Note: the PDK is modified. The flow below ran on IHP SG13G2 with a modified .lib file, in which the cells' delays, pin capacitances and power were randomly rescaled. The results are therefore not those of the original IHP SG13G2. The other PDK files (.lef, .gds, wire RC) are unchanged.

==> src/rtl/vga_tile_writer_if.sv <==
// Tile update / clear / BMEM write bundle between game logic and vga_tile_writer.
// master = game-side driver (and scan-out vblank source), slave = the writer.
interface vga_tile_writer_if #(
   parameter int DATA_W = 8
);
   logic              req_valid;
   logic              req_ready;
   logic [4:0]        req_x;
   logic [4:0]        req_y;
   logic [DATA_W-1:0] req_data;
   logic              clear_req;
   logic [DATA_W-1:0] clear_data;
   logic              clear_busy;
   logic              vblank;
   logic              we;
   logic [9:0]        waddr;
   logic [DATA_W-1:0] wdata;
   logic              req_err;

   modport master (
      output req_valid, req_x, req_y, req_data, clear_req, clear_data, vblank,
      input  req_ready, clear_busy, we, waddr, wdata, req_err
   );

   modport slave (
      input  req_valid, req_x, req_y, req_data, clear_req, clear_data, vblank,
      output req_ready, clear_busy, we, waddr, wdata, req_err
   );
endinterface

==> src/rtl/vga_tile_writer.sv <==
// Write side of the 32x24 tile BMEM: request FIFO, single writer FSM, full-screen clear.
// Define VGA_WRITER_VBLANK_EN to restrict all BMEM writes to vblank.
module vga_tile_writer #(
   parameter int XTILES     = 32,
   parameter int YTILES     = 24,
   parameter int DATA_W     = 8,
   parameter int FIFO_DEPTH = 4
) (
   input logic              clk,
   input logic              reset,
   vga_tile_writer_if.slave bus
);

   localparam int          AW    = $clog2(FIFO_DEPTH);
   localparam int          EW    = 10 + DATA_W;
   localparam logic [4:0]  XLAST = 5'(XTILES - 1);
   localparam logic [4:0]  YLAST = 5'(YTILES - 1);
   localparam logic [4:0]  YLIM  = 5'(YTILES);

   typedef enum logic [1:0] {IDLE, WRITE, CLEAR} state_t;

   state_t            state;
   logic [EW-1:0]     mem [FIFO_DEPTH];
   logic [AW-1:0]     wr_ptr;
   logic [AW-1:0]     rd_ptr;
   logic [AW:0]       count;
   logic              full;
   logic              empty;
   logic              push;
   logic              pop;
   logic              write_ok;
   logic [4:0]        pop_x;
   logic [4:0]        pop_y;
   logic [DATA_W-1:0] pop_data;
   logic [4:0]        cx;
   logic [4:0]        cy;
   logic [DATA_W-1:0] cdata;
   logic              clear_pend;

`ifdef VGA_WRITER_VBLANK_EN
   assign write_ok = bus.vblank;
`else
   logic unused_vblank;
   assign unused_vblank = bus.vblank;
   assign write_ok      = 1'b1;
`endif

   assign full          = (count == (AW+1)'(FIFO_DEPTH));
   assign empty         = (count == '0);
   assign bus.req_ready = ~full;
   assign push          = bus.req_valid & ~full;
   assign {pop_y, pop_x, pop_data} = mem[rd_ptr];

   // A new or deferred clear always wins over draining the FIFO.
   assign pop = (state != CLEAR) & ~bus.clear_req & ~clear_pend & ~empty & write_ok;

   always_ff @(posedge clk) begin
      if (push) mem[wr_ptr] <= {bus.req_y, bus.req_x, bus.req_data};
   end

   always_ff @(posedge clk or posedge reset) begin
      if (reset) begin
         wr_ptr <= '0;
         rd_ptr <= '0;
         count  <= '0;
      end else begin
         if (push) wr_ptr <= wr_ptr + 1'b1;
         if (pop)  rd_ptr <= rd_ptr + 1'b1;
         case ({push, pop})
            2'b10:   count <= count + 1'b1;
            2'b01:   count <= count - 1'b1;
            default: count <= count;
         endcase
      end
   end

   always_ff @(posedge clk or posedge reset) begin
      if (reset) begin
         state          <= IDLE;
         bus.we         <= 1'b0;
         bus.waddr      <= '0;
         bus.wdata      <= '0;
         bus.clear_busy <= 1'b0;
         bus.req_err    <= 1'b0;
         cx             <= '0;
         cy             <= '0;
         cdata          <= '0;
         clear_pend     <= 1'b0;
      end else begin
         bus.we      <= 1'b0;
         bus.req_err <= 1'b0;
         case (state)
            IDLE: begin
               bus.clear_busy <= 1'b0;
               if (bus.clear_req | clear_pend) begin
                  state          <= CLEAR;
                  bus.clear_busy <= 1'b1;
                  clear_pend     <= 1'b0;
                  cx             <= '0;
                  cy             <= '0;
                  if (bus.clear_req) cdata <= bus.clear_data;
               end
            end
            WRITE: begin
               if (bus.clear_req) begin
                  clear_pend <= 1'b1;
                  cdata      <= bus.clear_data;
               end
               if (!pop) state <= IDLE;
            end
            CLEAR: begin
               // clear_busy stays high through the last write and drops in IDLE.
               if (write_ok) begin
                  bus.we    <= 1'b1;
                  bus.waddr <= {cy, cx};
                  bus.wdata <= cdata;
                  if (cx == XLAST) begin
                     cx <= '0;
                     if (cy == YLAST) state <= IDLE;
                     else             cy <= cy + 1'b1;
                  end else begin
                     cx <= cx + 1'b1;
                  end
               end
            end
            default: state <= IDLE;
         endcase

         if (pop) begin
            state <= WRITE;
            if (pop_y >= YLIM) begin
               bus.req_err <= 1'b1;
            end else begin
               bus.we    <= 1'b1;
               bus.waddr <= {pop_y, pop_x};
               bus.wdata <= pop_data;
            end
         end
      end
   end

endmodule

==> src/flat_wrapper.sv <==
// flat-port wrapper written by rule: the top's interface ports become plain ports
module vga_tile_writer_flat 
#(
   parameter int XTILES     = 32,
   parameter int YTILES     = 24,
   parameter int DATA_W     = 8,
   parameter int FIFO_DEPTH = 4
)
  (clk, reset, bus_req_valid, bus_req_x, bus_req_y, bus_req_data, bus_clear_req, bus_clear_data, bus_vblank, bus_req_ready, bus_clear_busy, bus_we, bus_waddr, bus_wdata, bus_req_err);
  vga_tile_writer_if #(.DATA_W(DATA_W)) bus_i ();
  input logic clk;
  input logic reset;
  input wire logic [$bits(bus_i.req_valid)-1:0] bus_req_valid;
  input wire logic [$bits(bus_i.req_x)-1:0] bus_req_x;
  input wire logic [$bits(bus_i.req_y)-1:0] bus_req_y;
  input wire logic [$bits(bus_i.req_data)-1:0] bus_req_data;
  input wire logic [$bits(bus_i.clear_req)-1:0] bus_clear_req;
  input wire logic [$bits(bus_i.clear_data)-1:0] bus_clear_data;
  input wire logic [$bits(bus_i.vblank)-1:0] bus_vblank;
  output wire logic [$bits(bus_i.req_ready)-1:0] bus_req_ready;
  output wire logic [$bits(bus_i.clear_busy)-1:0] bus_clear_busy;
  output wire logic [$bits(bus_i.we)-1:0] bus_we;
  output wire logic [$bits(bus_i.waddr)-1:0] bus_waddr;
  output wire logic [$bits(bus_i.wdata)-1:0] bus_wdata;
  output wire logic [$bits(bus_i.req_err)-1:0] bus_req_err;
  assign bus_i.req_valid = bus_req_valid;
  assign bus_i.req_x = bus_req_x;
  assign bus_i.req_y = bus_req_y;
  assign bus_i.req_data = bus_req_data;
  assign bus_i.clear_req = bus_clear_req;
  assign bus_i.clear_data = bus_clear_data;
  assign bus_i.vblank = bus_vblank;
  assign bus_req_ready = bus_i.req_ready;
  assign bus_clear_busy = bus_i.clear_busy;
  assign bus_we = bus_i.we;
  assign bus_waddr = bus_i.waddr;
  assign bus_wdata = bus_i.wdata;
  assign bus_req_err = bus_i.req_err;
  vga_tile_writer #(.XTILES(XTILES), .YTILES(YTILES), .DATA_W(DATA_W), .FIFO_DEPTH(FIFO_DEPTH)) u_core (.clk(clk), .reset(reset), .bus(bus_i));
endmodule
==> config.mk <==
export PLATFORM = ihp-sg13g2
export DESIGN_NAME = vga_tile_writer_flat
export DESIGN_NICKNAME = d
export VERILOG_FILES = /design/src/rtl/vga_tile_writer_if.sv /design/src/rtl/vga_tile_writer.sv /design/src/flat_wrapper.sv
export SDC_FILE = /design/constraint.sdc
export NUM_CORES = 1
export LEC_CHECK = 0
export BUFFER_PORTS_ARGS = -buffer_cell sg13g2_buf_2
export CORE_MARGIN = 25
export CORE_UTILIZATION = 28
export DETAILED_ROUTE_END_ITERATION = 6
export GPL_ROUTABILITY_DRIVEN = 0
export LIB_FILES = /design/modified/sg13g2_stdcell_typ_1p20V_25C.lib
export RECOVER_POWER = 100
export REMOVE_ABC_BUFFERS = 1
export SLEW_MARGIN = 20
export SYNTH_ARGS = -nofsm -noshare
export SYNTH_HDL_FRONTEND = slang
export SYNTH_SLANG_ARGS = --single-unit
==> constraint.sdc <==
create_clock -name clk -period 2.43 [get_ports clk]
set_input_delay 0.1215 -clock clk [delete_from_list [all_inputs] [get_ports clk]]
set_output_delay 0.1215 -clock clk [all_outputs]
set_load 0.05 [all_outputs]
==> ihp-sg13g2_excerpts/config.mk <==
# From ihp-sg13g2/config.mk (excerpt)
# The design's config.mk overrides what is set with ?=.
export DONT_USE_CELLS += \
sg13g2_lgcp_1 \
sg13g2_sighold \
sg13g2_slgcp_1 \
sg13g2_dfrbp_2
export IO_PLACER_V ?= Metal2
export IO_PLACER_H ?= Metal3
export MIN_ROUTING_LAYER    ?= Metal2
export MAX_ROUTING_LAYER    ?= Metal5
==> ihp-sg13g2_excerpts/tech.lef <==
# From ihp-sg13g2/lef/sg13g2_tech.lef (excerpt)
LAYER Metal1
  TYPE ROUTING ;
  DIRECTION HORIZONTAL ;
  PITCH 0.42 ;
  WIDTH 0.16 ;
END Metal1
LAYER Metal2
  TYPE ROUTING ;
  DIRECTION VERTICAL ;
  PITCH 0.48 ;
  WIDTH 0.20 ;
END Metal2
LAYER Metal3
  TYPE ROUTING ;
  DIRECTION HORIZONTAL ;
  PITCH 0.42 ;
  WIDTH 0.20 ;
END Metal3
LAYER Metal4
  TYPE ROUTING ;
  DIRECTION VERTICAL ;
  PITCH 0.48 ;
  WIDTH 0.20 ;
END Metal4
LAYER Metal5
  TYPE ROUTING ;
  DIRECTION HORIZONTAL ;
  PITCH 0.42 ;
  WIDTH 0.20 ;
END Metal5
# From ihp-sg13g2/lef/sg13g2_stdcell.lef (excerpt)
SITE CoreSite
  CLASS CORE ;
  SIZE 0.48 BY 3.78 ;
END CoreSite
==> ihp-sg13g2_excerpts/setRC.tcl <==
# From ihp-sg13g2/setRC.tcl (excerpt)
# Resistance in kohm and capacitance in pF, per um of wire. Final timing uses extracted values instead.
set_layer_rc -layer Metal2 -resistance 2.53519E-03 -capacitance 1.69121E-04
set_layer_rc -layer Metal3 -resistance 1.54329E-03 -capacitance 1.82832E-04
set_layer_rc -layer Metal4 -resistance 6.31424E-04 -capacitance 1.66454E-04
set_layer_rc -layer Metal5 -resistance 6.84051E-04 -capacitance 8.57431E-05
set_wire_rc -signal -resistance 2.07259E-03 -capacitance 1.73072E-04
set_wire_rc -clock -resistance 2.48603E-03 -capacitance 1.44812E-04
==> ihp-sg13g2_excerpts/modified/cells.lib <==
/* modified .lib: these are not the original PDK's values */
/* Excerpt of the modified library that the flow read. It holds, for a selection of cell families,
   the type with the most total area after synthesis (run 1). It also covers part of the worst setup
   path after layout (run 1). Some of that path's arcs have their delay table, with only the index
   points near the path's slews and loads. Where several tables fit an arc's edges, the slowest sets
   its delay; tables that set no delay on this path are left out. The other tables are samples, cut
   to their first index points. Other cells, attributes and tables are omitted. */
/* /design/modified/sg13g2_stdcell_typ_1p20V_25C.lib (modified) */
library (sg13g2_stdcell_typ_1p20V_25C) {
  delay_model : table_lookup;
  capacitive_load_unit (1,pf);
  leakage_power_unit : "1pW";
  time_unit : "1ns";
  voltage_unit : "1V";
  input_threshold_pct_fall : 50;
  input_threshold_pct_rise : 50;
  nom_voltage : 1.2;
  output_threshold_pct_fall : 50;
  output_threshold_pct_rise : 50;
  slew_lower_threshold_pct_fall : 20;
  slew_lower_threshold_pct_rise : 20;
  slew_upper_threshold_pct_fall : 80;
  slew_upper_threshold_pct_rise : 80;
  power_lut_template (POWER_7x7ds1) {
    variable_1 : input_transition_time;
    variable_2 : total_output_net_capacitance;
  }
  lu_table_template (TIMING_DELAY_7x7ds1) {
    variable_1 : input_net_transition;
    variable_2 : total_output_net_capacitance;
  }
  power_lut_template (passive_POWER_7x1ds1) {
    variable_1 : input_transition_time;
  }
  cell (sg13g2_a21o_1) {
    area : 12.7008;
    cell_leakage_power : 175.709;
    pin (X) {
      direction : "output";
      function : "((A1*A2)+B1)";
      timing () {
        related_pin : "B1";
        timing_sense : positive_unate;
        timing_type : combinational;
        when : "(A1 * !A2)";
        cell_rise (TIMING_DELAY_7x7ds1) {
          index_1 ("0.0186, 0.0966");
          index_2 ("0.001, 0.0234");
          values ( \
            "0.0476045, 0.107264", \
            "0.0782537, 0.139317" \
          );
        }
      }
    }
    pin (A1) {
      direction : "input";
      capacitance : 0.00214689;
      rise_capacitance : 0.00214088;
      fall_capacitance : 0.0021529;
    }
    pin (A2) {
      direction : "input";
      capacitance : 0.0022178;
      rise_capacitance : 0.0022526;
      fall_capacitance : 0.00218299;
    }
    pin (B1) {
      direction : "input";
      capacitance : 0.00207899;
      rise_capacitance : 0.00212981;
      fall_capacitance : 0.00202817;
    }
  }
  cell (sg13g2_and3_1) {
    area : 12.7008;
    cell_leakage_power : 193.594;
    pin (X) {
      direction : "output";
      function : "(A*B*C)";
      timing () {
        related_pin : "A";
        timing_sense : positive_unate;
        timing_type : combinational;
        cell_rise (TIMING_DELAY_7x7ds1) {
          index_1 ("0.0186, 0.0966, 0.174");
          index_2 ("0.001, 0.0234, 0.039");
          values ( \
            "0.100688, 0.185369, 0.234608", \
            "0.136304, 0.221556, 0.271117", \
            "0.162231, 0.249202, 0.298788" \
          );
        }
      }
    }
    pin (A) {
      direction : "input";
      capacitance : 0.00200322;
      rise_capacitance : 0.00199759;
      fall_capacitance : 0.00200884;
    }
    pin (B) {
      direction : "input";
      capacitance : 0.00198638;
      rise_capacitance : 0.00201966;
      fall_capacitance : 0.00195311;
    }
    pin (C) {
      direction : "input";
      capacitance : 0.00199276;
      rise_capacitance : 0.00203552;
      fall_capacitance : 0.00195;
    }
  }
  cell (sg13g2_buf_1) {
    area : 7.2576;
    pin (X) {
      direction : "output";
      function : "A";
      timing () {
        related_pin : "A";
        timing_sense : positive_unate;
        timing_type : combinational;
        cell_rise (TIMING_DELAY_7x7ds1) {
          index_1 ("0.174, 0.3294");
          index_2 ("0.0234, 0.039");
          values ( \
            "0.254461, 0.319371", \
            "0.302029, 0.366817" \
          );
        }
      }
    }
    pin (A) {
      direction : "input";
      capacitance : 0.00153911;
      rise_capacitance : 0.00155906;
      fall_capacitance : 0.00151915;
    }
  }
  cell (sg13g2_buf_8) {
    area : 23.5872;
    cell_leakage_power : 561.079;
    pin (X) {
      direction : "output";
      function : "A";
      internal_power () {
        related_pin : "A";
        rise_power (POWER_7x7ds1) {
          index_1 ("0.0186, 0.0966");
          index_2 ("0.001, 0.1872");
          values ( \
            "0.0295248, 0.0329015", \
            "0.0289432, 0.0312798" \
          );
        }
      }
    }
    pin (A) {
      direction : "input";
      capacitance : 0.00582473;
      rise_capacitance : 0.00592202;
      fall_capacitance : 0.00572745;
    }
  }
  cell (sg13g2_dfrbpq_1) {
    area : 48.9888;
    cell_leakage_power : 433.939;
    pin (Q) {
      direction : "output";
      function : "IQ";
      timing () {
        related_pin : "CLK";
        timing_sense : non_unate;
        timing_type : rising_edge;
        cell_fall (TIMING_DELAY_7x7ds1) {
          index_1 ("0.0186, 0.0966");
          index_2 ("0.001, 0.0234");
          values ( \
            "0.206742, 0.280218", \
            "0.257138, 0.330783" \
          );
        }
      }
    }
    pin (CLK) {
      direction : "input";
      capacitance : 0.00249271;
      rise_capacitance : 0.00267242;
      fall_capacitance : 0.00228306;
      internal_power () {
        rise_power (passive_POWER_7x1ds1) {
          index_1 ("0.0186, 0.0966");
          values ( \
            "0.00961072, 0.00927463" \
          );
        }
      }
    }
    pin (D) {
      direction : "input";
      capacitance : 0.00127766;
      rise_capacitance : 0.00126858;
      fall_capacitance : 0.00128675;
    }
    pin (RESET_B) {
      direction : "input";
      capacitance : 0.00457799;
      rise_capacitance : 0.00458693;
      fall_capacitance : 0.00457054;
    }
    ff (IQ,IQN) {
      clear : "RESET_B'";
      clocked_on : "CLK";
      next_state : "D";
    }
  }
  cell (sg13g2_inv_1) {
    area : 5.4432;
    cell_leakage_power : 56.0728;
    pin (Y) {
      direction : "output";
      function : "!(A)";
      timing () {
        related_pin : "A";
        timing_sense : negative_unate;
        timing_type : combinational;
        cell_rise (TIMING_DELAY_7x7ds1) {
          index_1 ("0.0186, 0.0966");
          index_2 ("0.001, 0.0234");
          values ( \
            "0.0195365, 0.0806521", \
            "0.0378417, 0.12101" \
          );
        }
      }
    }
    pin (A) {
      direction : "input";
      capacitance : 0.00260938;
      rise_capacitance : 0.00265647;
      fall_capacitance : 0.0025623;
    }
  }
  cell (sg13g2_mux2_1) {
    area : 18.144;
    cell_leakage_power : 246.339;
    pin (X) {
      direction : "output";
      function : "(!S*A0)+(S*A1)";
      timing () {
        related_pin : "A0";
        timing_sense : positive_unate;
        timing_type : combinational;
        cell_rise (TIMING_DELAY_7x7ds1) {
          index_1 ("0.0186, 0.0966");
          index_2 ("0.001, 0.0234, 0.039");
          values ( \
            "0.068431, 0.1296, 0.168049", \
            "0.0991918, 0.160649, 0.199182" \
          );
        }
      }
      internal_power () {
        related_pin : "S";
        rise_power (POWER_7x7ds1) {
          index_1 ("0.0186, 0.0966, 0.174");
          index_2 ("0.001, 0.0234, 0.039");
          values ( \
            "0.011346, 0.0118217, 0.0118561", \
            "0.0112318, 0.0116834, 0.0117564", \
            "0.0111928, 0.0115559, 0.0116329" \
          );
        }
      }
    }
    pin (A0) {
      direction : "input";
      capacitance : 0.00197419;
      rise_capacitance : 0.00200434;
      fall_capacitance : 0.00194404;
    }
    pin (A1) {
      direction : "input";
      capacitance : 0.00204807;
      rise_capacitance : 0.0020781;
      fall_capacitance : 0.00201805;
    }
    pin (S) {
      direction : "input";
      capacitance : 0.00358572;
      rise_capacitance : 0.00361858;
      fall_capacitance : 0.00355286;
    }
  }
  cell (sg13g2_nand2_1) {
    area : 7.2576;
    cell_leakage_power : 126.743;
    pin (Y) {
      direction : "output";
      function : "!(A*B)";
      timing () {
        related_pin : "B";
        timing_sense : negative_unate;
        timing_type : combinational;
        cell_fall (TIMING_DELAY_7x7ds1) {
          index_1 ("0.174, 0.3294");
          index_2 ("0.001, 0.0234");
          values ( \
            "0.10208, 0.270975", \
            "0.12742, 0.341669" \
          );
        }
      }
    }
    pin (A) {
      direction : "input";
      capacitance : 0.00300137;
      rise_capacitance : 0.00304475;
      fall_capacitance : 0.00295799;
    }
    pin (B) {
      direction : "input";
      capacitance : 0.00309724;
      rise_capacitance : 0.00321987;
      fall_capacitance : 0.00297461;
    }
  }
  cell (sg13g2_nor2_1) {
    area : 7.2576;
    cell_leakage_power : 87.0697;
    pin (Y) {
      direction : "output";
      function : "!(A+B)";
    }
    pin (A) {
      direction : "input";
      capacitance : 0.00240214;
      rise_capacitance : 0.00237962;
      fall_capacitance : 0.00242465;
    }
    pin (B) {
      direction : "input";
      capacitance : 0.00230606;
      rise_capacitance : 0.00236429;
      fall_capacitance : 0.00224782;
    }
  }
  cell (sg13g2_nor2b_1) {
    area : 9.072;
    pin (Y) {
      direction : "output";
      function : "!(A+!B_N)";
      timing () {
        related_pin : "A";
        timing_sense : negative_unate;
        timing_type : combinational;
        cell_rise (TIMING_DELAY_7x7ds1) {
          index_1 ("0.0966, 0.174");
          index_2 ("0.0234, 0.039, 0.0648");
          values ( \
            "0.205394, 0.296579, 0.446984", \
            "0.23917, 0.331794, 0.481774" \
          );
        }
      }
    }
    pin (A) {
      direction : "input";
      capacitance : 0.00230955;
      rise_capacitance : 0.00236793;
      fall_capacitance : 0.00225117;
    }
    pin (B_N) {
      direction : "input";
      capacitance : 0.00179008;
      rise_capacitance : 0.00181394;
      fall_capacitance : 0.00176623;
    }
  }
  cell (sg13g2_o21ai_1) {
    area : 9.072;
    cell_leakage_power : 226.686;
    pin (Y) {
      direction : "output";
      function : "!((A1+A2)*B1)";
      timing () {
        related_pin : "B1";
        timing_sense : negative_unate;
        timing_type : combinational;
        when : "(!A1 * A2)";
        cell_rise (TIMING_DELAY_7x7ds1) {
          index_1 ("0.0186, 0.0966, 0.174");
          index_2 ("0.001, 0.0234");
          values ( \
            "0.0241144, 0.095554", \
            "0.0459926, 0.135476", \
            "0.0575113, 0.168774" \
          );
        }
      }
    }
    pin (A1) {
      direction : "input";
      capacitance : 0.00343898;
      rise_capacitance : 0.00353346;
      fall_capacitance : 0.0033445;
    }
    pin (A2) {
      direction : "input";
      capacitance : 0.00340741;
      rise_capacitance : 0.00359809;
      fall_capacitance : 0.00321673;
    }
    pin (B1) {
      direction : "input";
      capacitance : 0.00327382;
      rise_capacitance : 0.00336561;
      fall_capacitance : 0.00318203;
    }
  }
  cell (sg13g2_or3_1) {
    area : 12.7008;
    cell_leakage_power : 156.061;
    pin (X) {
      direction : "output";
      function : "(A+B+C)";
      timing () {
        related_pin : "A";
        timing_sense : positive_unate;
        timing_type : combinational;
        cell_rise (TIMING_DELAY_7x7ds1) {
          index_1 ("0.0186, 0.0966");
          index_2 ("0.001, 0.0234");
          values ( \
            "0.0568096, 0.116333", \
            "0.092789, 0.15266" \
          );
        }
      }
    }
    pin (A) {
      direction : "input";
      capacitance : 0.00228292;
      rise_capacitance : 0.00229223;
      fall_capacitance : 0.00227362;
    }
    pin (B) {
      direction : "input";
      capacitance : 0.00222431;
      rise_capacitance : 0.00225665;
      fall_capacitance : 0.00219197;
    }
    pin (C) {
      direction : "input";
      capacitance : 0.00211471;
      rise_capacitance : 0.00219946;
      fall_capacitance : 0.00202997;
    }
  }
  cell (sg13g2_tiehi) {
    area : 7.2576;
    cell_leakage_power : 59.8081;
    pin (L_HI) {
      direction : "output";
      function : "1";
    }
  }
  cell (sg13g2_xnor2_1) {
    area : 14.5152;
    cell_leakage_power : 255.145;
    pin (Y) {
      direction : "output";
      function : "!(A^B)";
      timing () {
        related_pin : "A";
        timing_sense : non_unate;
        timing_type : combinational;
        cell_rise (TIMING_DELAY_7x7ds1) {
          index_1 ("0.0186, 0.0966");
          index_2 ("0.001, 0.0234, 0.039");
          values ( \
            "0.0543961, 0.186415, 0.276347", \
            "0.0819378, 0.218583, 0.308879" \
          );
        }
      }
    }
    pin (A) {
      direction : "input";
      capacitance : 0.00421634;
      rise_capacitance : 0.00424124;
      fall_capacitance : 0.00419145;
    }
    pin (B) {
      direction : "input";
      capacitance : 0.00381623;
      rise_capacitance : 0.00383221;
      fall_capacitance : 0.00380026;
    }
  }
}
# results with the modified .lib
# Yosys cells after proc, flatten, opt, wreduce, memory -nomap -nowiden
# Memory sizes are Yosys's and may differ from the RTL's.
# Cells that the tools add are included.
dict set report classes {
  bitwise_logic 9
  n_eq_ne 15
  magnitude_cmp 1
  addsub 6
  reduce_logical 10
  n_mux 32
}
# cell n
set op_table {}
lappend op_table {{2-to-1 mux 8 bit} 5}
lappend op_table {{2-to-1 mux 10 bit} 3}
lappend op_table {{2-to-1 mux 5 bit} 4}
lappend op_table {{case mux 5 bit (2 select lines)} 2}
lappend op_table {{case mux 8 bit (2 select lines)} 1}
lappend op_table {{adder 5 x 1 -> 5 bit, second input constant} 2}
lappend op_table {{== test 5 bit, second input constant} 2}
lappend op_table {{2-to-1 mux 1 bit} 10}
lappend op_table {{!= test 3 x 1 -> 1 bit, second input constant} 3}
lappend op_table {{2-to-1 mux 2 bit} 4}
lappend op_table {{!= test 2 bit, second input constant} 3}
lappend op_table {{case mux 3 bit (2 select lines)} 1}
lappend op_table {{AND reduction 3 bit} 2}
lappend op_table {{nonzero test 2 bit} 3}
lappend op_table {{>= comparator 5 bit, second input constant} 1}
lappend op_table {{adder 2 x 1 -> 2 bit, second input constant} 2}
lappend op_table {{bitwise AND 1 bit} 4}
lappend op_table {{== test 2 x 1 -> 1 bit, second input constant} 2}
lappend op_table {{== test 2 bit, second input constant} 2}
lappend op_table {{!= test 2 x 1 -> 1 bit, second input constant} 2}
lappend op_table {{NOT 1 bit} 4}
lappend op_table {{case mux 2 bit (2 select lines)} 1}
lappend op_table {{AND reduction 2 bit} 2}
lappend op_table {{AND reduction 4 bit} 1}
lappend op_table {{7 further kinds} 7}
dict set report word_totals {
  n_memories 1
  in_bits 31
  ramBits 72
  elab_cells 87
  ff_bits 49
}
# memory depth width read_ports rd_clocked_by_memory_dff wr line_no
set mem_list {}
lappend mem_list {u_core.mem 4 18 1 0 1 vga_tile_writer.sv:23} ;# logic [EW-1:0] mem [FIFO_DEPTH];

# Longest topological paths before layout
# Gate-level depths: netlist (run 1).
dict set report depth {
  word_depth 6
  ltp_mapped 9
}

# Worst setup path after synthesis (run 1)
# Ideal clock, no wire load.
dict set report synth_path {
  path_kind {reg-to-reg}
  startpoint {register u_core.count[0]}
  endpoint {register, netlist name u_core.bus.waddr[1]}
  path_slack_ns 1.107
  stages_incl_launch_ff 10
  synth_period_minus_slack_ns 1.323
  t_arrival_ns 1.163
  n_path_buf 4
  setup_time_ns 0.159
  path_cell_list {dfrbpq_1 buf_8 or3_1 buf_8 nand3_1 buf_8 inv_8 a21oi_2 buf_8 a21o_1}
}
dict set report synth_between {
  elab_chain_len 4
}
# item line_no
set synth_lines {}
lappend synth_lines {{from (decl)} vga_tile_writer.sv:26} ;# logic [AW:0] count;
lappend synth_lines {{from (signal assigned)} vga_tile_writer.sv:70} ;# 2'b10: count <= count + 1'b1;
lappend synth_lines {{from (signal assigned)} vga_tile_writer.sv:71} ;# 2'b01: count <= count - 1'b1;
lappend synth_lines {{from (signal assigned)} vga_tile_writer.sv:72} ;# default: count <= count;
lappend synth_lines {{zero test 3 bit} vga_tile_writer.sv:49} ;# assign empty = (count == '0);
lappend synth_lines {{NOT 1 bit} vga_tile_writer.sv:55} ;# assign pop = (state != CLEAR) & ~bus.clear_req & ~clear_pend & ~empty & write_ok;
lappend synth_lines {{bitwise AND 1 bit} vga_tile_writer.sv:55}
lappend synth_lines {{2-to-1 mux 10 bit} vga_tile_writer.sv:129} ;# if (pop) begin
# Every way passes these cells.
# A chain may end at the register's enable or synchronous reset.

# Final worst setup path (run 1)
dict set report layout_path {
  startpoint {register u_core.state[0]}
  endpoint {register, netlist name u_core.bus.wdata[2]}
}
dict set report layout_between {
  elab_chain_len 5
  word_cells_on_any_way 8
}
# item line_no
set layout_lines {}
lappend layout_lines {{from (decl)} vga_tile_writer.sv:22} ;# state_t state;
lappend layout_lines {{from (signal assigned)} vga_tile_writer.sv:79} ;# state <= IDLE;
lappend layout_lines {{from (signal assigned)} vga_tile_writer.sv:96} ;# state <= CLEAR;
lappend layout_lines {{from (signal assigned)} vga_tile_writer.sv:109} ;# if (!pop) state <= IDLE;
lappend layout_lines {{!= test 2 bit} vga_tile_writer.sv:55}
lappend layout_lines {{bitwise AND 1 bit (3 in series)} vga_tile_writer.sv:55}
lappend layout_lines {{2-to-1 mux 8 bit *} vga_tile_writer.sv:129}
# Mark *: on every way between the ends. The rest lies on a longest branch, timed or not.

# Cells and area after synthesis (run 1), for the excerpt's cell types
# lib_cell n total_area_um2
set synth_cell_usage {}
lappend synth_cell_usage {dfrbpq_1 121 5927.6}
lappend synth_cell_usage {mux2_1 84 1524.1}
lappend synth_cell_usage {buf_8 18 424.6}
lappend synth_cell_usage {o21ai_1 27 244.9}
lappend synth_cell_usage {a21o_1 16 203.2}
lappend synth_cell_usage {nand2_1 27 196.0}
lappend synth_cell_usage {nor2_1 16 116.1}
lappend synth_cell_usage {xnor2_1 7 101.6}
lappend synth_cell_usage {inv_1 17 92.5}
lappend synth_cell_usage {buf_1 12 87.1}
lappend synth_cell_usage {or3_1 3 38.1}
lappend synth_cell_usage {nor2b_1 4 36.3}
lappend synth_cell_usage {and3_1 2 25.4}
lappend synth_cell_usage {tiehi 1 7.3}
lappend synth_cell_usage {{types not in the excerpt (18)} 86 1404.3}
lappend synth_cell_usage {total 441 10429.2}

# Worst setup path after layout (run 1), arc by arc
# Extracted parasitics: loads include the wires, and delays are computed at the effective capacitance, not at the whole load.
dict set report layout_launch {
  path_kind {reg-to-reg}
  launch_clk_at_ns 0.5135
}
# lib_cell pins edges wire_delay_in_ns input_transition_ns load_cap_pF cell_delay_ns t_out_ns
set layout_arcs {}
lappend layout_arcs {dfrbpq_1 {CLK to Q} {rise to fall} 0.0000 0.0390 0.0058 0.2357 0.7492}
lappend layout_arcs {buf_1 {A to X} {fall to fall} 0.0001 0.0366 0.0335 0.2058 0.9551}
lappend layout_arcs {nor2b_1 {A to Y} {fall to rise} 0.0006 0.1626 0.0320 0.2847 1.2404}
lappend layout_arcs {buf_1 {A to X} {rise to rise} 0.0003 0.2833 0.0368 0.3432 1.5839}
lappend layout_arcs {buf_1 {A to X} {rise to rise} 0.0005 0.2326 0.0369 0.3279 1.9123}
lappend layout_arcs {nand2_1 {B to Y} {rise to fall} 0.0009 0.2329 0.0048 0.1436 2.0568}
lappend layout_arcs {o21ai_1 {B1 to Y} {fall to rise} 0.0000 0.0876 0.0037 0.0539 2.1108}
lappend layout_arcs {a21o_1 {B1 to X} {rise to rise} 0.0000 0.0944 0.0058 0.0904 2.2012}
dict set report layout_path_end {
  t_arrival_ns 2.2013
  t_required_ns 2.7799
  path_slack_ns 0.5786
}

# results with the modified .lib
==> metrics.md, run 1 <==
| Metric | Value |
|---|---|
| Relative slew slack | 82.8% |
| Root Buffer | buf_8 |
| Vias per inst | ~5.7 |
| ANT cells | 0 |
| Synth Cell Area | about 10000 um^2 |
| Multi-input gate area | 3730 um^2 |
| Maximum vdd ir drop | about 0.0076 V |
| CP Capture Type | register |
| Die W | around 240 um |
| WL final | around 18 mm |
| HP Class | register to register |
| Routed via count | between 3000 and 4000 |
| Hold slack | 364 ps |
| Initial drt markers | between 150 and 200 |
| Die H | roughly 240 um |
| Die ar. | 59000 um^2 |
| Max-slew violations | 0 |
| Critical Path AT | roughly 2200 ps |
| Ranking of synthesized cells by area | dfrbpq_1 57%, mux2_1 15%, mux4_1 6.6%, buf_8 4.1%, o21ai_1 2.3% |
| Core Area | roughly 36000 um^2 |
| Pwr/cell area | between 600 and 700 nW/um^2 |
| Fmax | roughly 0.54 GHz |
| Initial Util | around 29% |
| Resized Gates After CTS | 0 |
| Fin crit share | between 70% and 80% |
| Wire length per cell | between 20 and 30 um |
| Dpl hpwl | about 14 mm |
| CP Launch Type | register |
| First-pass GRT wire length | around 28 mm |
| Status | finished, violations left |
| I/O pin cnt | 53 |
| Clk slew on worst S/H paths | approximately 40 ps |
| Share of cells above drive strength 1 | 12.3% |
| Layout area overhead | 24.6% |
| Initial antenna violation count | 0 |
| Final Hold Fails | 0 |
| Yosys top cell area share | between 50 and 60% |
| Synth area leader | dfrbpq_1 |
| Slowest cell on crit path | buf_1 |
| Crit path buf inv count | 3 |
| Number of CTS-inserted buffers | between 40 and 50 |
| Skew-Pair Late Insertion Delay | 510 ps |
| Post CTS Setup Buffer Count | 0 |
| Pre-CTS setup slack | between 600 and 700 ps |
| Critical path's most frequent cell | buf_1 |
| CP Max Fanout | 8 |
| Grt ovf | 0 |
| Number of synthesized register bits | between 100 and 150 |
| Largest net degree at the start of global routing | 17 |
| Warnings, synthesis | 1 |
| Worst-margin pin slew | roughly 430 ps |
| CTS tree | built |
| Pwr Total | between 8000 and 9000 uW |
| FP Rows | 50 |
| Filler instances | ~2300 |
| Crit-path cells | buf_1, nor2b_1, buf_1, buf_1, nand2_1, o21ai_1, a21o_1 |
| CTS max path bufs | 3 |
| Syn avg cell area | ~24 um^2 |
| Post-route setup TNS | 0 ps |
| Drt first pass iters | 4 |
| Number of max-cap violations | 0 |
| DRC Markers | 0 |
| Setup CP Type | register to register |
| Clock sinks | roughly 120 |
| Worst setup margin | 579 ps |
| Count of cell types in the netlist | 32 |
| RSZ-0062 raised after global routing | false |
| Worst path max stage delay | about 340 ps |
| Post-route ant nets | 0 |
| Final #Nets | 668 |
| Final setup viols | 0 |
| N_taps | 0 |
| Port Buffers | 51 |
| CP required | 2780 ps |
| Reg area | around 5900 um^2 |
| Seq/Total Area, Yosys | 56.8% |
| Clock Skew | 9.88 ps |
| Leak Pwr | between 1.5 and 2 uW |
| Top delay family on crit path | buffers and inverters |
| Synth Instances | 441 |
| Min cycle time layout | approximately 1900 ps |
| Max-fanout violation count | 1 |
| Failing checks | max-fanout violations |
| Overall Global Routing Usage | under 10% |
| Number of global-route vias before repair | about 4100 |
| H-tree levels | 5 |
[layer usage]
layer | global-route usage (%) | share of wire, % | wire length [um] | vias to the layer above
Metal1 | - | - | - | 2007
Metal2 | 10.7 | 55 | 10100 | 1632
Metal3 | 6.91 | 44 | 8010 | 37
Metal4 | 0 | 1.3 | 232 | 0
Metal5 | 0 | 0 | 0 | -
[final timing paths]
check                                            to                 from  depth (start not counted)  slack (ps)
worst max register to register  u_core.bus.wdata[2]      u_core.state[0]                          7         580
worst min-delay path            u_core.bus.waddr[4]  u_core.bus.waddr[4]                          1         360
max in group asynchronous          u_core.rd_ptr[0]                reset                          5        1170
min in group asynchronous              u_core.cy[2]                reset                          3         590
worst max-delay path            u_core.bus.wdata[2]      u_core.state[0]                          7         580
worst min register to register  u_core.bus.waddr[4]  u_core.bus.waddr[4]                          1         360
[state kept, by name, indices dropped and copies added (netlist names)]
register	count
u_core.bus.waddr	10
u_core.wr_ptr	2
u_core.bus.clear_busy	1
u_core.cy	5
u_core.state	2
u_core.cdata	8
u_core.bus.req_err	1
u_core.cx	5
u_core.bus.we	1
u_core.mem	72
u_core.count	3
u_core.rd_ptr	2
u_core.clear_pend	1
u_core.bus.wdata	8
[stage by stage]
step	area (um^2)	cells	util (%)
5_1_grt	13000	642	35.7
2_1_floorplan	10300	469	-
4_1_cts	13000	642	35.9
3_5_place_dp	11000	557	30.3
3_3_place_gp	11000	557	30.3
6_report	13000	642	35.7
[power breakdown]
| group | total [uW] | switching [uW] | internal [uW] |
|---|---|---|---|
| Sequential | 3830 | 320 | 3510 |
| Combinational | 2540 | 1120 | 1420 |
| Clock | 2210 | 641 | 1570 |
| Total | 8580 | 2080 | 6500 |
[what timing repair did]
| item | 4_1_cts | 5_1_grt |
|---|---|---|
| hold endpoints to repair | 91 | 0 |
| hold buffers | 29 | 0 |
| setup endpoints to repair | 0 | 0 |
[synthesized netlist by cell type (all sizes together)]
cell type,instances
or3,3
dfrbpq,121
nor2b,4
xor2,1
o21ai,27
or2,3
mux2,84
inv,18
nor4,6
a21o,16
nor2,17
and4,1
nand2,27
a21oi,7
nand3,6
and2,1
tiehi,1
a221oi,2
buf,43
mux4,18
nand2b,2
nor3,7
nand4,17
and3,2
xnor2,7
[layout make-up]
cell class                      count  share of cell area [%]
Sequential cell                   121                    45.6
Multi-Input combinational cell    258                    28.7
Clock buffer                       49                    11.6
Timing Repair Buffer              117                    8.95
Tie cell                           72                    4.02
Inverter                           18                   0.852
Clock inverter                      7                   0.293
[cell usage in the layout, fill, tap and decap left out, types with 16 or more instances in the layout]
cell           synthesis  layout
tiehi                  1      72
buf_16                 0      16
o21ai_1               27      27
buf_8                 18      33
mux4_1                18      18
nor2_1                16      16
dfrbpq_1             121     121
inv_1                 17      24
buf_2                 10      28
a21o_1                16      16
buf_1                 12      60
dlygate4sd3_1          0      29
nand2_1               27      27
mux2_1                84      84
nand4_1               17      17
[cells by family (layout without fill, tap and decap cells)]
family | count (synthesis) | count (layout) | share of synthesized area (%)
flops | 121 | 121 | 56.8
mux | 102 | 102 | 21.2
simple gates | 96 | 96 | 8.30
buf+inv | 61 | 191 | 7.25
compound gates | 52 | 52 | 5.24
xor+xnor | 8 | 8 | 1.11
other cells | 1 | 72 | 0.0696
(Power assumes the default switching activity.)
==> run 2, diff against run 1 <==
Clock period 2.43 ns to 1.52 ns, I/O delays scaled along.
# results with the modified .lib
==> run 2 against run 1 <==
The run still ends with max-fanout violations unresolved. First-iteration DRC count up 2.1%. Design area up 2.3%. Non-clock buffer count up 31. Routed wire length up 3.3%. Power up 62%. Count of clock-buffer cells in the layout unchanged. Sequential power up 60%. Via count up 4.7%. Critical path depth down 1. Largest power group unchanged.
==> metrics.md, run 2 (synthesized netlist as in run 1, its figures left out) <==
| Metric | Value |
|---|---|
| CTS max path bufs | 3 (unchanged) |
| Pwr/cell area | 1050 nW/um^2 (was 661 nW/um^2) |
| Vias per inst | 5.72 (was 5.73) |
| HP Class | input port to register (was register to register) |
| Fin crit share | 92.2% (was 76.2%) |
| Root Buffer | buf_8 (unchanged) |
| CP startpoint | u_core.count[0] (was u_core.state[0]) |
| Pwr Total | 13900 uW (was 8580 uW) |
| Reg area | 5930 um^2 (about the same) |
| CP Launch Type | register (unchanged) |
| Overall Global Routing Usage | 4.39% (was 4.32%) |
| Hold slack | 339 ps (was 364 ps) |
| Wire length per cell | 28.2 um (was 28.6 um) |
| Clk slew on worst S/H paths | 40 ps (about the same) |
| Final #Nets | 699 (was 668) |
| Post-route ant nets | 0 (unchanged) |
| Crit-path cells | nor2_1, a21oi_1, nand3_1, buf_1, buf_2, mux2_1 (was buf_1, nor2b_1, buf_1, buf_1, nand2_1, o21ai_1, a21o_1) |
| ANT cells | 0 (unchanged) |
| Number of global-route vias before repair | 4207 (was 4064) |
| Core Area | 36400 um^2 (unchanged) |
| Slowest cell on crit path | dfrbpq_1 (was buf_1) |
| Initial drt markers | 191 (was 187) |
| Max-fanout violation count | 1 (unchanged) |
| Layout area overhead | 27.5% (was 24.6%) |
| Drt first pass iters | 4 (unchanged) |
| Fmax | 0.713 GHz (was 0.540 GHz) |
| CP required | 1880 ps (was 2780 ps) |
| Most frequent cells in the layout | 120 x dfrbpq_1, 84 x mux2_1, 72 x buf_1, 72 x tiehi, 43 x buf_2 (was 121 x dfrbpq_1, 84 x mux2_1, 72 x tiehi) |
| Most common cell after layout, fill and taps aside | dfrbpq_1 (unchanged) |
| FP Rows | 50 (unchanged) |
| Pre-CTS setup slack | 30.8 ps (was 647 ps) |
| Routed wl Metal4 | 193 um (was 232 um) |
| Top delay family on crit path | buffers and inverters (unchanged) |
| Critical Path AT | 1760 ps (was 2200 ps) |
| Final Hold Fails | 0 (unchanged) |
| Skew-Pair Late Insertion Delay | 510 ps (about the same) |
| Util after Layout | 36.5% (was 35.7%) |
| Failing checks | max-fanout violations (unchanged) |
| Max-slew violations | 0 (unchanged) |
| Setup CP Type | register to register (unchanged) |
| Number of CTS-inserted buffers | 49 (unchanged) |
| Final setup viols | 0 (unchanged) |
| Worst-margin pin slew | 373 ps (was 430 ps) |
| Crit path buf inv count | 2 (was 3) |
| R2r startpoint | u_core.count[0] (was u_core.state[0]) |
| Die ar. | 59000 um^2 (unchanged) |
| Port Buffers | 51 (unchanged) |
| Multi-input gate area | 3730 um^2 (about the same) |
| I/O pin cnt | 53 (unchanged) |
| Top reg by flops | u_core.mem (unchanged) |
| Initial antenna violation count | 0 (unchanged) |
| H-tree levels | 5 (unchanged) |
| Relative slew slack | 85.1% (was 82.8%) |
| Dpl hpwl | 14.4 mm (was 13.5 mm) |
| Initial Util | 28.7% (unchanged) |
| Worst setup margin | 118 ps (was 579 ps) |
| CTS tree | built (unchanged) |
| CP Capture Type | register (unchanged) |
| Die H | 243 um (unchanged) |
| DRC Markers | 0 (unchanged) |
| Metal2 WL | 10.5 mm (was 10.1 mm) |
| Number of max-cap violations | 0 (unchanged) |
| Largest regs | u_core.mem x72, u_core.bus.waddr x10 (unchanged) |
| Filler instances | 2236 (was 2261) |
| Min cycle time layout | 1400 ps (was 1850 ps) |
| Clock sinks | 121 (unchanged) |
| Grt ovf | 0 (unchanged) |
| WL final | 19.0 mm (was 18.4 mm) |
| Metal3 wire len | 8.25 mm (was 8.01 mm) |
| Max reg flops | 72 (unchanged) |
| N_taps | 0 (unchanged) |
| First-pass GRT wire length | 29.0 mm (was 28.4 mm) |
| Hold Startpoint | bus_clear_data[4] (was u_core.bus.waddr[4]) |
| Largest net degree at the start of global routing | 17 (unchanged) |
| CP Max Fanout | 8 (unchanged) |
| Share of cells above drive strength 1 | 14.9% (was 12.3%) |
| Clock Skew | 8.71 ps (was 9.88 ps) |
| Routed via count | 3847 (was 3676) |
| Die W | 243 um (unchanged) |
| RSZ-0062 raised after global routing | false (unchanged) |
| Leak Pwr | 1.57 uW (was 1.58 uW) |
| Status | finished, violations left (unchanged) |
| Worst path max stage delay | 260 ps (was 340 ps) |
| Max Used Layer | Metal4 (unchanged) |
| Maximum vdd ir drop | 0.0120 V (was 0.00760 V) |
[run 2: cell count changes in the layout (fill, tap and decap cells not counted), sizes merged]
cell and delta:
buf +31
[run 2: layout make-up]
type                    instances  share of cell area (%)
repair buffers                148                    10.9
clock buffers                  49                    11.3
inverters                      18                   0.833
multi-input cells             258                    28.1
flip-flops and latches        121                    44.6
tie cells                      72                    3.93
clock inverters                 7                   0.287
[run 2: metrics by stage]
| step | instances | TNS [ps] | area, um^2 |
|---|---|---|---|
| after detailed placement | 583 | 0 | 11200 |
| after global routing | 673 | 0 | 13300 |
| after global placement | 583 | 0 | 11200 |
| after CTS | 668 | 0 | 13300 |
| after floorplan | 469 | -9420 | 10300 |
| final | 673 | 0 | 13300 |
[run 2: path summary, 6_finish.rpt]
kind | to | slack [ps] | cells past startpoint
min in group asynchronous | u_core.cx[4] | 540 | 3
worst min register to register | u_core.bus.waddr[2] | 360 | 1
worst max-delay path | u_core.mem[1][14] | 120 | 6
max in group asynchronous | u_core.bus.wdata[0] | 250 | 5
worst max register to register | u_core.mem[1][14] | 120 | 6
worst min-delay path | u_core.cdata[4] | 340 | 3
[run 2: routing by layer]
layer   vias up  global-route usage [%]
Metal5        -                       0
Metal4        0                       0
Metal3       36                    6.92
Metal2     1737                    11.1
Metal1     2074                       -
[run 2: power breakdown]
| part | switching [uW] | internal (uW) |
|---|---|---|
| Sequential | 525 | 5610 |
| Combinational | 1840 | 2400 |
| Clock | 1020 | 2510 |
| Total | 3390 | 10500 |
[run 2: worst reg2reg max path, stage by stage, from the launching register on]
cell,delay [ps]
dfrbpq_1,260
nor2_1,60
a21oi_1,190
nand3_1,160
buf_1,200
buf_2,230
mux2_1,150
[run 2: timing repair]
item / CTS / global route
endpoints found under the hold margin: 89 / 0
resized for setup: 1 / 10
hold buffers: 29 / 0
endpoints found under the setup margin: 1 / 40
pin swaps: 0 / 3
setup buffers: 0 / 5
